**config.mk**
```make
export PLATFORM = ihp-sg13g2
export DESIGN_NAME = id_sched_flat
export DESIGN_NICKNAME = d
export VERILOG_FILES = /design/src/rtl/id_sched_if.sv /design/src/rtl/id_sched.sv /design/src/flat_wrapper.sv
export SDC_FILE = /design/constraint.sdc
export NUM_CORES = 1
export LEC_CHECK = 0
export BUFFER_PORTS_ARGS = -buffer_cell sg13g2_buf_4
export CORE_MARGIN = 24
export CORE_UTILIZATION = 60
export CTS_CLUSTER_DIAMETER = 80
export DETAILED_ROUTE_END_ITERATION = 8
export HOLD_SLACK_MARGIN = 0.02
export PLACE_DENSITY = 0.82
export SKIP_LAST_GASP = 1
export SYNTH_ARGS = -nofsm -noshare
export SYNTH_HDL_FRONTEND = slang
export SYNTH_SLANG_ARGS = --single-unit
```
**constraint.sdc**
```tcl
create_clock -name clk -period 3.1 [get_ports clk]
set_input_delay 0.62 -clock clk [delete_from_list [all_inputs] [get_ports clk]]
set_output_delay 0.62 -clock clk [all_outputs]
set_load 0.01 [all_outputs]
```
**src/rtl/id_sched_if.sv**
```systemverilog
// id_sched_if: requester handshakes, recognizer link and result bus of id_sched.
// slave is the scheduler side, master is the requester/recognizer environment side.
interface id_sched_if;
  logic       req0_valid;
  logic [7:0] req0_char;
  logic       req0_last;
  logic       req0_ready;
  logic       req1_valid;
  logic [7:0] req1_char;
  logic       req1_last;
  logic       req1_ready;
  logic [7:0] id_char;
  logic       id_out;
  logic       res_valid;
  logic       res_src;
  logic       res_match;
  logic [7:0] res_len;
  logic       res_ovf;
  logic       busy;

  modport slave (
    input  req0_valid, req0_char, req0_last,
    input  req1_valid, req1_char, req1_last,
    input  id_out,
    output req0_ready, req1_ready, id_char,
    output res_valid, res_src, res_match, res_len, res_ovf, busy
  );

  modport master (
    output req0_valid, req0_char, req0_last,
    output req1_valid, req1_char, req1_last,
    output id_out,
    input  req0_ready, req1_ready, id_char,
    input  res_valid, res_src, res_match, res_len, res_ovf, busy
  );
endinterface

```
**src/rtl/id_sched.sv**
```systemverilog
// id_sched: arbitrates two char-stream requesters, buffers one token and replays it
// into the shared identifier recognizer. Define ID_SCHED_RR_EN for round-robin arbitration.
module id_sched #(
  parameter logic [7:0]  FLUSH_CHAR = 8'h20,
  parameter int unsigned MAX_LEN    = 16
) (
  input logic       clk,
  input logic       reset,
  id_sched_if.slave bus
);
  localparam int unsigned IW        = $clog2(MAX_LEN);
  localparam logic [8:0]  MAX_LEN_W = 9'(MAX_LEN);

  typedef enum logic [1:0] {IDLE, COLLECT, REPLAY, SAMPLE} state_t;

  state_t        state;
  state_t        state_next;
  logic [7:0]    tok_buf [MAX_LEN];
  logic [8:0]    len;
  logic [IW-1:0] idx;
  logic          grant;
  logic          ovf;
  logic          pick;
  logic          any_valid;
  logic          sel_valid;
  logic          sel_last;
  logic [7:0]    sel_char;
  logic          hs;
  logic          room;
  logic [7:0]    id_char_c;
  logic          req0_ready_c;
  logic          req1_ready_c;
  logic          res_valid_q;
  logic          res_src_q;
  logic          res_match_q;
  logic [7:0]    res_len_q;
  logic          res_ovf_q;

  assign any_valid = bus.req0_valid | bus.req1_valid;
  assign sel_valid = grant ? bus.req1_valid : bus.req0_valid;
  assign sel_last  = grant ? bus.req1_last  : bus.req0_last;
  assign sel_char  = grant ? bus.req1_char  : bus.req0_char;
  assign room      = len < MAX_LEN_W;

`ifdef ID_SCHED_RR_EN
  // Pointer set means req1 is favoured on the next contested grant.
  logic rr_ptr;

  assign pick = rr_ptr ? bus.req1_valid : ~bus.req0_valid;

  always_ff @(posedge clk) begin
    if (reset)
      rr_ptr <= 1'b0;
    else if (state == SAMPLE)
      rr_ptr <= ~grant;
  end
`else
  assign pick = ~bus.req0_valid;
`endif

  always_ff @(posedge clk) begin
    if (reset)
      state <= IDLE;
    else
      state <= state_next;
  end

  always_comb begin
    state_next   = state;
    req0_ready_c = 1'b0;
    req1_ready_c = 1'b0;
    id_char_c    = FLUSH_CHAR;
    hs           = 1'b0;
    unique case (state)
      IDLE: begin
        if (any_valid)
          state_next = COLLECT;
      end
      COLLECT: begin
        req0_ready_c = ~grant;
        req1_ready_c = grant;
        hs           = sel_valid;
        if (sel_valid && sel_last)
          state_next = REPLAY;
      end
      REPLAY: begin
        id_char_c = tok_buf[idx];
        if ({{(9-IW){1'b0}}, idx} == len - 9'd1)
          state_next = SAMPLE;
      end
      SAMPLE: state_next = IDLE;
      default: state_next = IDLE;
    endcase
  end

  // Chars beyond the buffer depth are accepted but dropped; ovf remembers it.
  always_ff @(posedge clk) begin
    if (reset) begin
      grant       <= 1'b0;
      len         <= 9'd0;
      ovf         <= 1'b0;
      idx         <= '0;
      res_valid_q <= 1'b0;
      res_src_q   <= 1'b0;
      res_match_q <= 1'b0;
      res_len_q   <= 8'd0;
      res_ovf_q   <= 1'b0;
    end else begin
      res_valid_q <= 1'b0;
      unique case (state)
        IDLE: begin
          if (any_valid) begin
            grant <= pick;
            len   <= 9'd0;
            ovf   <= 1'b0;
          end
        end
        COLLECT: begin
          if (hs) begin
            if (room)
              len <= len + 9'd1;
            else
              ovf <= 1'b1;
            if (sel_last)
              idx <= '0;
          end
        end
        REPLAY: idx <= idx + IW'(1);
        SAMPLE: begin
          res_valid_q <= 1'b1;
          res_src_q   <= grant;
          res_match_q <= bus.id_out;
          res_len_q   <= len[7:0];
          res_ovf_q   <= ovf;
        end
        default: ;
      endcase
    end
  end

  always_ff @(posedge clk) begin
    if (state == COLLECT && hs && room)
      tok_buf[len[IW-1:0]] <= sel_char;
  end

  assign bus.req0_ready = req0_ready_c;
  assign bus.req1_ready = req1_ready_c;
  assign bus.id_char    = id_char_c;
  assign bus.res_valid  = res_valid_q;
  assign bus.res_src    = res_src_q;
  assign bus.res_match  = res_match_q;
  assign bus.res_len    = res_len_q;
  assign bus.res_ovf    = res_ovf_q;
  assign bus.busy       = (state != IDLE);
endmodule
```
**src/flat_wrapper.sv**
```systemverilog
// flat-port wrapper written by rule: the top's interface ports become plain ports
module id_sched_flat 
#(
  parameter logic [7:0]  FLUSH_CHAR = 8'h20,
  parameter int unsigned MAX_LEN    = 16
)
  (clk, reset, bus_req0_valid, bus_req0_char, bus_req0_last, bus_req1_valid, bus_req1_char, bus_req1_last, bus_id_out, bus_req0_ready, bus_req1_ready, bus_id_char, bus_res_valid, bus_res_src, bus_res_match, bus_res_len, bus_res_ovf, bus_busy);
  id_sched_if bus_i ();
  input logic clk;
  input logic reset;
  input wire logic [$bits(bus_i.req0_valid)-1:0] bus_req0_valid;
  input wire logic [$bits(bus_i.req0_char)-1:0] bus_req0_char;
  input wire logic [$bits(bus_i.req0_last)-1:0] bus_req0_last;
  input wire logic [$bits(bus_i.req1_valid)-1:0] bus_req1_valid;
  input wire logic [$bits(bus_i.req1_char)-1:0] bus_req1_char;
  input wire logic [$bits(bus_i.req1_last)-1:0] bus_req1_last;
  input wire logic [$bits(bus_i.id_out)-1:0] bus_id_out;
  output wire logic [$bits(bus_i.req0_ready)-1:0] bus_req0_ready;
  output wire logic [$bits(bus_i.req1_ready)-1:0] bus_req1_ready;
  output wire logic [$bits(bus_i.id_char)-1:0] bus_id_char;
  output wire logic [$bits(bus_i.res_valid)-1:0] bus_res_valid;
  output wire logic [$bits(bus_i.res_src)-1:0] bus_res_src;
  output wire logic [$bits(bus_i.res_match)-1:0] bus_res_match;
  output wire logic [$bits(bus_i.res_len)-1:0] bus_res_len;
  output wire logic [$bits(bus_i.res_ovf)-1:0] bus_res_ovf;
  output wire logic [$bits(bus_i.busy)-1:0] bus_busy;
  assign bus_i.req0_valid = bus_req0_valid;
  assign bus_i.req0_char = bus_req0_char;
  assign bus_i.req0_last = bus_req0_last;
  assign bus_i.req1_valid = bus_req1_valid;
  assign bus_i.req1_char = bus_req1_char;
  assign bus_i.req1_last = bus_req1_last;
  assign bus_i.id_out = bus_id_out;
  assign bus_req0_ready = bus_i.req0_ready;
  assign bus_req1_ready = bus_i.req1_ready;
  assign bus_id_char = bus_i.id_char;
  assign bus_res_valid = bus_i.res_valid;
  assign bus_res_src = bus_i.res_src;
  assign bus_res_match = bus_i.res_match;
  assign bus_res_len = bus_i.res_len;
  assign bus_res_ovf = bus_i.res_ovf;
  assign bus_busy = bus_i.busy;
  id_sched #(.FLUSH_CHAR(FLUSH_CHAR), .MAX_LEN(MAX_LEN)) u_core (.clk(clk), .reset(reset), .bus(bus_i));
endmodule
```
Yosys cells after proc, flatten, opt, wreduce, memory -nomap -nowiden
Memory sizes are Yosys's and may differ from the RTL's. A register that Yosys moved wholly into a read port is not among the register bits.
Cells that the tools add are included.
Storage, ports and cells
  logic and storage cells: 68
  memory bits (writable): 128
  register bits after elaboration: 29
  output and inout bits: 23
  memories kept: 1
Memories
  u_core.tok_buf: depth 16, width 8, rd ports 1, clocked after Yosys merged registers in 1, wr ports 1, line id_sched.sv:18  | logic [7:0] tok_buf [MAX_LEN];
Cells by class
  reductions and logical operators: 12
  add/sub/neg operators: 3
  eq/ne operators: 11
  bitwise operators: 3
  muxes and demuxes: 27
  magnitude comparators: 1
Operator list (count)
  9-bit two-way mux: 3
  9-bit case mux with 2 select lines: 1
  4-bit two-way mux: 4
  8-bit two-way mux: 2
  2-bit by 1-bit != test with 1-bit output, second input constant: 6
  1-bit two-way mux: 11
  9-bit by 1-bit adder with 9-bit output, second input constant: 1
  4-bit by 9-bit equality test with 1-bit output: 1
  9-bit by 5-bit less-than comparator with 1-bit output, second input constant: 1
  9-bit by 1-bit subtractor with 9-bit output, second input constant: 1
  2-bit case mux with 4 select lines: 1
  4-bit case mux with 2 select lines: 1
  4-bit AND reduction: 2
  2-bit two-way mux: 3
  3-bit AND reduction: 2
  2-bit nonzero test: 3
  4-bit by 1-bit adder with 4-bit output, second input constant: 1
  2-bit equality test, second input constant: 2
  1-bit logical AND: 3
  2-bit by 1-bit equality test with 1-bit output, second input constant: 1
  2-bit zero test: 1
  2-bit != test, second input constant: 1
  1-bit inverter: 2
  1-bit case mux with 2 select lines: 1
  2 further kinds: 2

Longest topological paths before layout
Gate-level depths: netlist of the first run.
  word-level depth: 6
  mapped depth: 8

Least setup slack after synthesis of the first run
OpenSTA, ideal clock, no wires.
  path kind: reg2out
  start point: register (tool-made name)
  end point: output port bus_id_char[5]
  stages on the path, launching flop included: 6
  path buffers: 2
  slack: 1.385 ns
  data arrival time: 1.095 ns
  cell sequence: dfrbpq_1 -> buf_1 -> buf_2 -> mux4_1 -> mux4_1 -> or2_1
RTL lines
  to (decl): line flat_wrapper.sv:20  | output wire logic [$bits(bus_i.id_char)-1:0] bus_id_char;

==> results of run 1 <==
[cells in the mapped netlist]
library cell    n  area (µm²)
buf_8           6         142
inv_1          10        54.4
nor2b_2         1        12.7
a221oi_1        1        14.5
nand4_1         2        21.8
buf_4           8         116
xor2_1          4        58.1
o21ai_1         7        63.5
buf_1          37         269
a21oi_1        28         254
a21o_1          1        12.7
nor4_2          3        65.3
dfrbpq_1      161        7890
mux2_1        137        2490
tiehi           1        7.26
and4_2          1        16.3
and2_1         11        99.8
nor4_1          4        43.5
nand2b_1        3        27.2
nor3_1          9        81.6
or2_1           3        27.2
and3_1          1        12.7
or3_1           1        12.7
nand2b_2        1        14.5
nor3_2          5        81.6
xnor2_1         3        43.5
mux4_1         40        1520
nand3_1        11        99.8
nand3b_1        2        25.4
nor2b_1         6        54.4
and2_2          1        10.9
buf_2          11        99.8
nand2_1        32         232
nor2_1         21         152
[through the flow]
step / total power [mW] / util / area, µm² / worst slack [ns]
floorplan: 3.27 / - / 15300 / 1.38
global placement: 3.34 / 0.694 / 15700 / 1.01
detailed placement: 3.36 / 0.694 / 15700 / 0.962
CTS: 5.57 / 0.761 / 17200 / 0.597
global route: 5.70 / 0.761 / 17200 / 0.518
finish: 5.56 / 0.761 / 17200 / 0.631
[cells by family (layout without fill, tap and decap cells)]
kind of cell    Yosys count  in the layout  synth area share
buf+inv                  72            154            0.0482
other cells               1            161          0.000514
flops                   161            161             0.558
compound gates           37             37            0.0244
simple gates            118            118            0.0773
xor+xnor                  7              7           0.00719
mux                     177            177             0.284
[final timing paths]
check	end	slack (ns)	depth (start not counted)
worst max-delay path	bus_id_char[1]	0.63	5
worst min-delay path	u_core.len[8]$_SDFFE_PP0P_	0.29	2
worst max register to register	u_core.tok_buf[15][4]$_DFFE_PP_	1.20	4
worst min register to register	u_core.len[8]$_SDFFE_PP0P_	0.29	2
[layer usage]
layer | vias to the layer above | track usage | part of all wire
Metal1 | 2535 | - | -
Metal2 | 2293 | 0.228 | 0.55
Metal3 | 108 | 0.133 | 0.42
Metal4 | 2 | 0.000774 | 0.033
Metal5 | - | 0 | 0.00016
[area by class of cell]
type	instances	area, µm²	area share
clock buffers	49	1500	0.0876
clock inverters	1	5.44	0.000317
inverters	10	54.4	0.00317
multi-input cells	339	5550	0.323
flip-flops and latches	161	7890	0.459
tie cells	161	1170	0.0680
repair buffers	94	1010	0.0587
[state kept, by name, summed over array words and instances (netlist names), named ones only]
name and cells:
u_core.bus.res_len 8, u_core.bus.res_match 1, u_core.bus.res_ovf 1, u_core.bus.res_src 1, u_core.bus.res_valid 1, u_core.grant 1, u_core.idx 4, u_core.len 9
u_core.ovf 1, u_core.state 2, u_core.tok_buf 128
[power breakdown]
group	internal, mW	switching (mW)
sequential	2.96	0.0436
clock	1.53	0.680
combinational	0.192	0.150
[worst register-to-register path, delay by kind of cell, from the launching register on]
kind | cells | stage delay [ns]
flip-flops | 1 | 0.21
multiplexers | 1 | 0.27
AND/OR/NAND/NOR | 3 | 1.31
==> out/qor.csv, run 1 <==
metric;value;unit
pwr dens;323;nW/µm²
DP Wirelength;18600;µm
placed insts;765;
worst hold slack;0.294;ns
Distinct cells, synth;34;
FMAX;405;MHz
most frequent cells in the layout;dfrbpq_1 (161), tiehi (161), mux2_1 (137);
Finished Layout Cells;815;
post-cts sizing count;0;
Worst-path clk slew;0.03;ns
Die Wd;201;µm
GRT Total Usage;0.0877;
crit path max-delay cell type;buf_1;
Critical Path RT;2.48;ns
root cell of the clock tree;buf_8;
clock skew;0.00877;ns
Core Region;22600;µm²
failing checks;fanout limit;
run status;finished, violations left;
ANT cells;0;
# fillers;833;
slew at the pin with the worst max-slew slack;0.672;ns
crit end category;output port;
H-tree Lvls;5;
CTS tree;done;
worst hold path type;reg2reg;
Avg WL per Cell;31.5;µm
buffer count from post-CTS setup fixing;0;
Post-CTS Hold Buffers;0;
row count;39;
Avg Vias per Cell;6.06;
final WL;25600;µm
sequential fraction of the synthesis area;0.558;
cells after synthesis;573;
final hold vios;0;
clock period minus worst slack;2.47;ns
nets;839;
worst skew pair latency;0.37;ns
cell family with most CP delay;multiplexers;
RD Place Congestion;0.492;
setup TNS;0;ns
crit path DAT;1.85;ns
Pleak;469;nW
Die Ht;201;µm
CTS buffer count;49;
via count;4938;
DRC;0;
global-route wire length before repair;39200;µm
CP Cell Sequence;buf_1 -> mux4_1 -> mux4_1 -> and2_1 -> buf_4;
Syn-to-layout area delta;21.6;%
number of I/O pins;46;
Max Cap Viol;0;
pins over their fanout limit;1;
Rel. slew slack;0.732;
max-slew violations;0;
hold path start;u_core.len[8]$_SDFFE_PP0P_;
first-pass iteration count of the detailed router;4;
maximum vdd drop;2.91;mV
Metal3 WL post-DR;10700;µm
I/O Buffers;45;
Startpoint Class;register;
share of layout cells above drive strength 1;0.130;
GR Overflow Total;0;
drt initial violations;339;
Metal4 WL;841;µm
WL Metal2;14100;µm
Worst Setup Path Type;reg2out;
TritonCTS Sinks;161;
Tapcells;0;
CP max stage delay;0.41;ns
ANT nets after route;0;
Mapped Avg Cell Area;24.6;µm²
yosys warns;1;
largest net degree at the start of global routing;17;
most frequent CP cell;mux4_1;
Tcrit/Tclk final;0.797;
vias in the first global route;5303;
RR Startpoint;u_core.len[5]$_SDFFE_PP0P_;
Seq cells post-synth;161;
CTS max path bufs;3;
initial antenna violation count;0;
CP max FO;8;
RSZ-0062 raised after global routing;false;
Initial Util;0.626;
Mapped Area;14100;µm²
Buf/Inv on CP;2;
Setup-failing EPs final;0;
die area;40600;µm²
Note: power is estimated with default switching activity, not from simulation.
==> run 2: changes to the inputs <==
==> constraint.sdc (replaced) <==
create_clock -name clk -period 2.4 [get_ports clk]
set_input_delay 0.48 -clock clk [delete_from_list [all_inputs] [get_ports clk]]
set_output_delay 0.48 -clock clk [all_outputs]
set_load 0.01 [all_outputs]
==> run 2 against run 1 <==
  * The flow still finishes with violations (fanout limit)
  * Final cell count rose by 0.61%
  * Flip-flop and latch count unchanged
  * Clock-buffer cell count unchanged
  * Critical path depth stayed put
  * Clock power up 29%
  * Die area did not move
  * Worst hold slack worse by 0.030 ns
  * Clock skew decreased by 0.0033 ns
  * Via count increased by 1.5%
  * Power is 29% higher
  * Sequential share of layout area fell by 0.11 points
  * Largest cell class unchanged
  * Highest routed layer is now Metal4
==> out/qor.csv, run 2 (same netlist as run 1, synthesis figures left out) <==
metric;value;unit
RSZ-0062 raised after global routing;false;
row count;39;
die area;40600;µm²
worst hold slack;0.264;ns
I/O Buffers;45;
failing checks;fanout limit;
Syn-to-layout area delta;21.9;%
ANT nets after route;0;
crit path DAT;1.78;ns
clock skew;0.00551;ns
DP Wirelength;18200;µm
Setup-failing EPs final;0;
maximum vdd drop;4.44;mV
R2R Path End;u_core.tok_buf[5][2]$_DFFE_PP_;
WL Metal2;13800;µm
Core Region;22600;µm²
r2r setup slk;0.54;ns
setup TNS;0;ns
Rel. slew slack;0.771;
Pleak;467;nW
run status;finished, violations left;
pins over their fanout limit;1;
share of layout cells above drive strength 1;0.133;
Tapcells;0;
nets;844;
root cell of the clock tree;buf_8;
GRT Total Usage;0.0882;
Max Cap Viol;0;
most frequent cells in the layout;dfrbpq_1 (161), tiehi (161), mux2_1 (137);
DRC;0;
number of I/O pins;46;
uppermost layer routed;Metal4;
first-pass iteration count of the detailed router;4;
via count;5010;
Die Wd;201;µm
hold path start;reset;
RD Place Congestion;0.493;
final WL;25900;µm
Startpoint Class;register;
TritonCTS Sinks;161;
H-tree Lvls;5;
Reg2Reg Depth;5;
Final Util;0.763;
crit end category;output port;
max-slew violations;0;
vias in the first global route;5336;
Tcrit/Tclk final;0.941;
ANT cells;0;
initial antenna violation count;0;
Avg WL per Cell;31.5;µm
Worst Setup Path Type;reg2out;
worst skew pair latency;0.37;ns
Initial Util;0.626;
pwr dens;417;nW/µm²
buffer count from post-CTS setup fixing;0;
Worst-path clk slew;0.03;ns
drt initial violations;395;
Critical Path RT;1.92;ns
CP max FO;8;
global-route wire length before repair;39600;µm
RR Startpoint;u_core.len[5]$_SDFFE_PP0P_;
Metal4 WL;1210;µm
CTS tree;done;
clock period minus worst slack;2.26;ns
Hold EP;u_core.len[0]$_SDFFE_PP0P_;
Avg Vias per Cell;6.11;
final hold vios;0;
Die Ht;201;µm
max FFs per register;128;
FMAX;443;MHz
hold path cells;2;
Metal3 WL post-DR;10800;µm
CTS buffer count;49;
slew at the pin with the worst max-slew slack;0.575;ns
CTS max path bufs;3;
worst hold path type;in2reg;
GR Overflow Total;0;
largest net degree at the start of global routing;17;
==> run 2: worst max-delay path by stage <==
stage,start,slack (ns),to
finish,register,0.14,bus_id_char[0]
global route,register,0.07,bus_id_char[0]
CTS,register,0.04,bus_id_char[1]
detailed placement,register,0.46,bus_id_char[1]
global placement,register,0.48,bus_id_char[1]
floorplan,register,0.82,bus_id_char[5]
==> run 2: what timing repair did <==
| action | 4_1_cts | 5_1_grt |
|---|---|---|
| hold buffers | 0 | 0 |
| gates resized for setup | 0 | 1 |
| setup endpoints to repair | 0 | 1 |
==> run 2: through the flow <==
stage	worst slack [ns]	total power [mW]	cells	instance area, µm²
after global placement	0.485	4.32	770	15700
final	0.142	7.18	820	17200
after floorplan	0.825	4.23	733	15300
after detailed placement	0.461	4.34	770	15700
after CTS	0.0442	7.20	820	17200
after global routing	0.0708	7.36	820	17200
==> run 2: final cells by class <==
cell class	instances	area [µm²]
multi-input combinational	339	5550
clock inverter	1	5.44
sequential	161	7890
tie	161	1170
timing repair buffer	99	1050
clock buffer	49	1500
inverter	10	54.4
fill	833	5350
==> run 2: power by group <==
group | total [mW] | switching [mW] | internal [mW]
sequential | 3.88 | 0.0594 | 3.82
combinational | 0.441 | 0.193 | 0.248
clock | 2.86 | 0.886 | 1.98
==> run 2: routing by layer <==
metal	GRT usage	vias up
Metal1	-	2557
Metal2	0.225	2314
Metal3	0.134	139
Metal4	0.00420	0
Metal5	0	-
==> run 2: critical path: stages (launching register included) <==
cell and delay [ns]:
dfrbpq_1 0.40, buf_1 0.32, mux4_1 0.32, mux4_1 0.20, and2_1 0.09, buf_4 0.08
==> run 3: changes to the inputs <==
--- a/config.mk
+++ b/config.mk
@@ -12,6 +12,7 @@
 export DETAILED_ROUTE_END_ITERATION = 8
 export HOLD_SLACK_MARGIN = 0.02
 export PLACE_DENSITY = 0.82
+export SETUP_SLACK_MARGIN = 0.15
 export SKIP_LAST_GASP = 1
 export SYNTH_ARGS = -nofsm -noshare
 export SYNTH_HDL_FRONTEND = slang
==> run 3 against run 2 <==
  * The flow still finishes with violations (fanout limit)
  * Combinational power hardly changed
  * Core utilization hardly changed
  * Clock power hardly changed
  * Clock-buffer cell count stayed put
  * Global-route usage hardly changed
  * Maximum frequency is 7.2% higher
  * Power hardly changed
  * First-iteration DRC count is 2.5% lower
  * Sequential power hardly changed
  * Non-clock buffer count stayed put
  * Clock skew is 0.00066 ns lower
==> out/qor.csv, run 3 (same netlist as run 1, synthesis figures left out) <==
metric;value;unit
R2R Path End;u_core.tok_buf[5][2]$_DFFE_PP_;
H-tree Lvls;5;
pins over their fanout limit;1;
vias in the first global route;5336;
share of layout cells above drive strength 1;0.137;
failing checks;fanout limit;
root cell of the clock tree;buf_8;
buffer count from post-CTS setup fixing;0;
Die Wd;201;µm
Reg2Reg Depth;5;
DRC;0;
clock skew;0.00485;ns
Metal3 WL post-DR;10900;µm
Avg WL per Cell;31.5;µm
largest net degree at the start of global routing;17;
crit end category;output port;
ANT nets after route;0;
Initial Util;0.626;
worst skew pair latency;0.37;ns
number of I/O pins;46;
GRT Total Usage;0.0883;
hold path start;reset;
Post-CTS Hold Buffers;0;
die area;40600;µm²
RR Startpoint;u_core.len[5]$_SDFFE_PP0P_;
DP Wirelength;18200;µm
final hold vios;0;
row count;39;
Worst Setup Path Type;reg2out;
RD Place Congestion;0.493;
worst hold path type;in2reg;
Syn-to-layout area delta;22.0;%
Avg Vias per Cell;6.13;
uppermost layer routed;Metal4;
CTS max path bufs;3;
design area;17200;µm²
ANT cells;0;
CTS tree;done;
global-route wire length before repair;39600;µm
Max Cap Viol;0;
nets;844;
Metal4 WL;1200;µm
Startpoint Class;register;
final WL;25900;µm
via count;5024;
RSZ-0062 raised after global routing;false;
Setup-failing EPs final;0;
most common cell after layout, fill and taps aside;tiehi;
setup TNS;0;ns
Die Ht;201;µm
r2r setup slk;0.57;ns
clock period minus worst slack;2.11;ns
I/O Buffers;45;
max FFs per register;128;
initial antenna violation count;0;
post-cts sizing count;3;
CP max FO;8;
max-slew violations;0;
DP Area;15700;µm²
maximum vdd drop;4.44;mV
Worst-path clk slew;0.03;ns
CTS buffer count;49;
Core Region;22600;µm²
run status;finished, violations left;
WL Metal2;13800;µm
first-pass iteration count of the detailed router;4;
Hold EP;u_core.len[0]$_SDFFE_PP0P_;
pwr dens;417;nW/µm²
Rel. slew slack;0.769;
Tcrit/Tclk final;0.877;
hold path cells;2;
GR Overflow Total;0;
crit path DAT;1.63;ns
worst hold slack;0.264;ns
most frequent cells in the layout;tiehi (161), dfrbpq_1 (160), mux2_1 (137);
TritonCTS Sinks;161;
slew at the pin with the worst max-slew slack;0.580;ns
Tapcells;0;
Critical Path RT;1.92;ns
Pleak;467;nW
Design Power;7.18;mW
Final Util;0.763;
drt initial violations;385;
FMAX;475;MHz
run 3: final cells by class:
class | instances | area, µm²
Multi-Input combinational cell | 339 | 5550
Clock inverter | 1 | 5.44
Timing Repair Buffer | 99 | 1060
Clock buffer | 49 | 1500
Inverter | 10 | 54.4
Tie cell | 161 | 1170
Sequential cell | 161 | 7890
Fill cell | 830 | 5340
run 3: worst max-delay path, stage by stage, from the launching register on:
cell and delay (ns):
dfrbpq_1 0.32, buf_2 0.20, buf_2 0.19, mux4_1 0.18, mux4_1 0.20, and2_1 0.09, buf_4 0.08
run 3: layer usage:
layer,vias up,global-route usage
Metal1,2556,-
Metal2,2329,0.225
Metal3,139,0.134
Metal4,0,0.00420
Metal5,-,0
run 3: worst max-delay path by stage:
stage          startpoint        endpoint  cells after the start
2_1_floorplan    register  bus_id_char[5]                      5
3_5_place_dp     register  bus_id_char[1]                      5
4_1_cts          register  bus_id_char[2]                      5
6_report         register  bus_id_char[3]                      6
5_1_grt          register  bus_id_char[3]                      6
3_3_place_gp     register  bus_id_char[1]                      5
run 3: metrics by stage:
| step | setup slack (ns) | cells |
|---|---|---|
| after CTS | 0.161 | 820 |
| final | 0.294 | 820 |
| after detailed placement | 0.461 | 770 |
| after global routing | 0.199 | 820 |
| after floorplan | 0.825 | 733 |
| after global placement | 0.485 | 770 |
run 3: report_power, final:
part           switching [mW]  internal, mW  total, mW
clock network           0.888          1.98       2.86
logic                   0.191         0.248      0.440
registers              0.0586          3.82       3.88
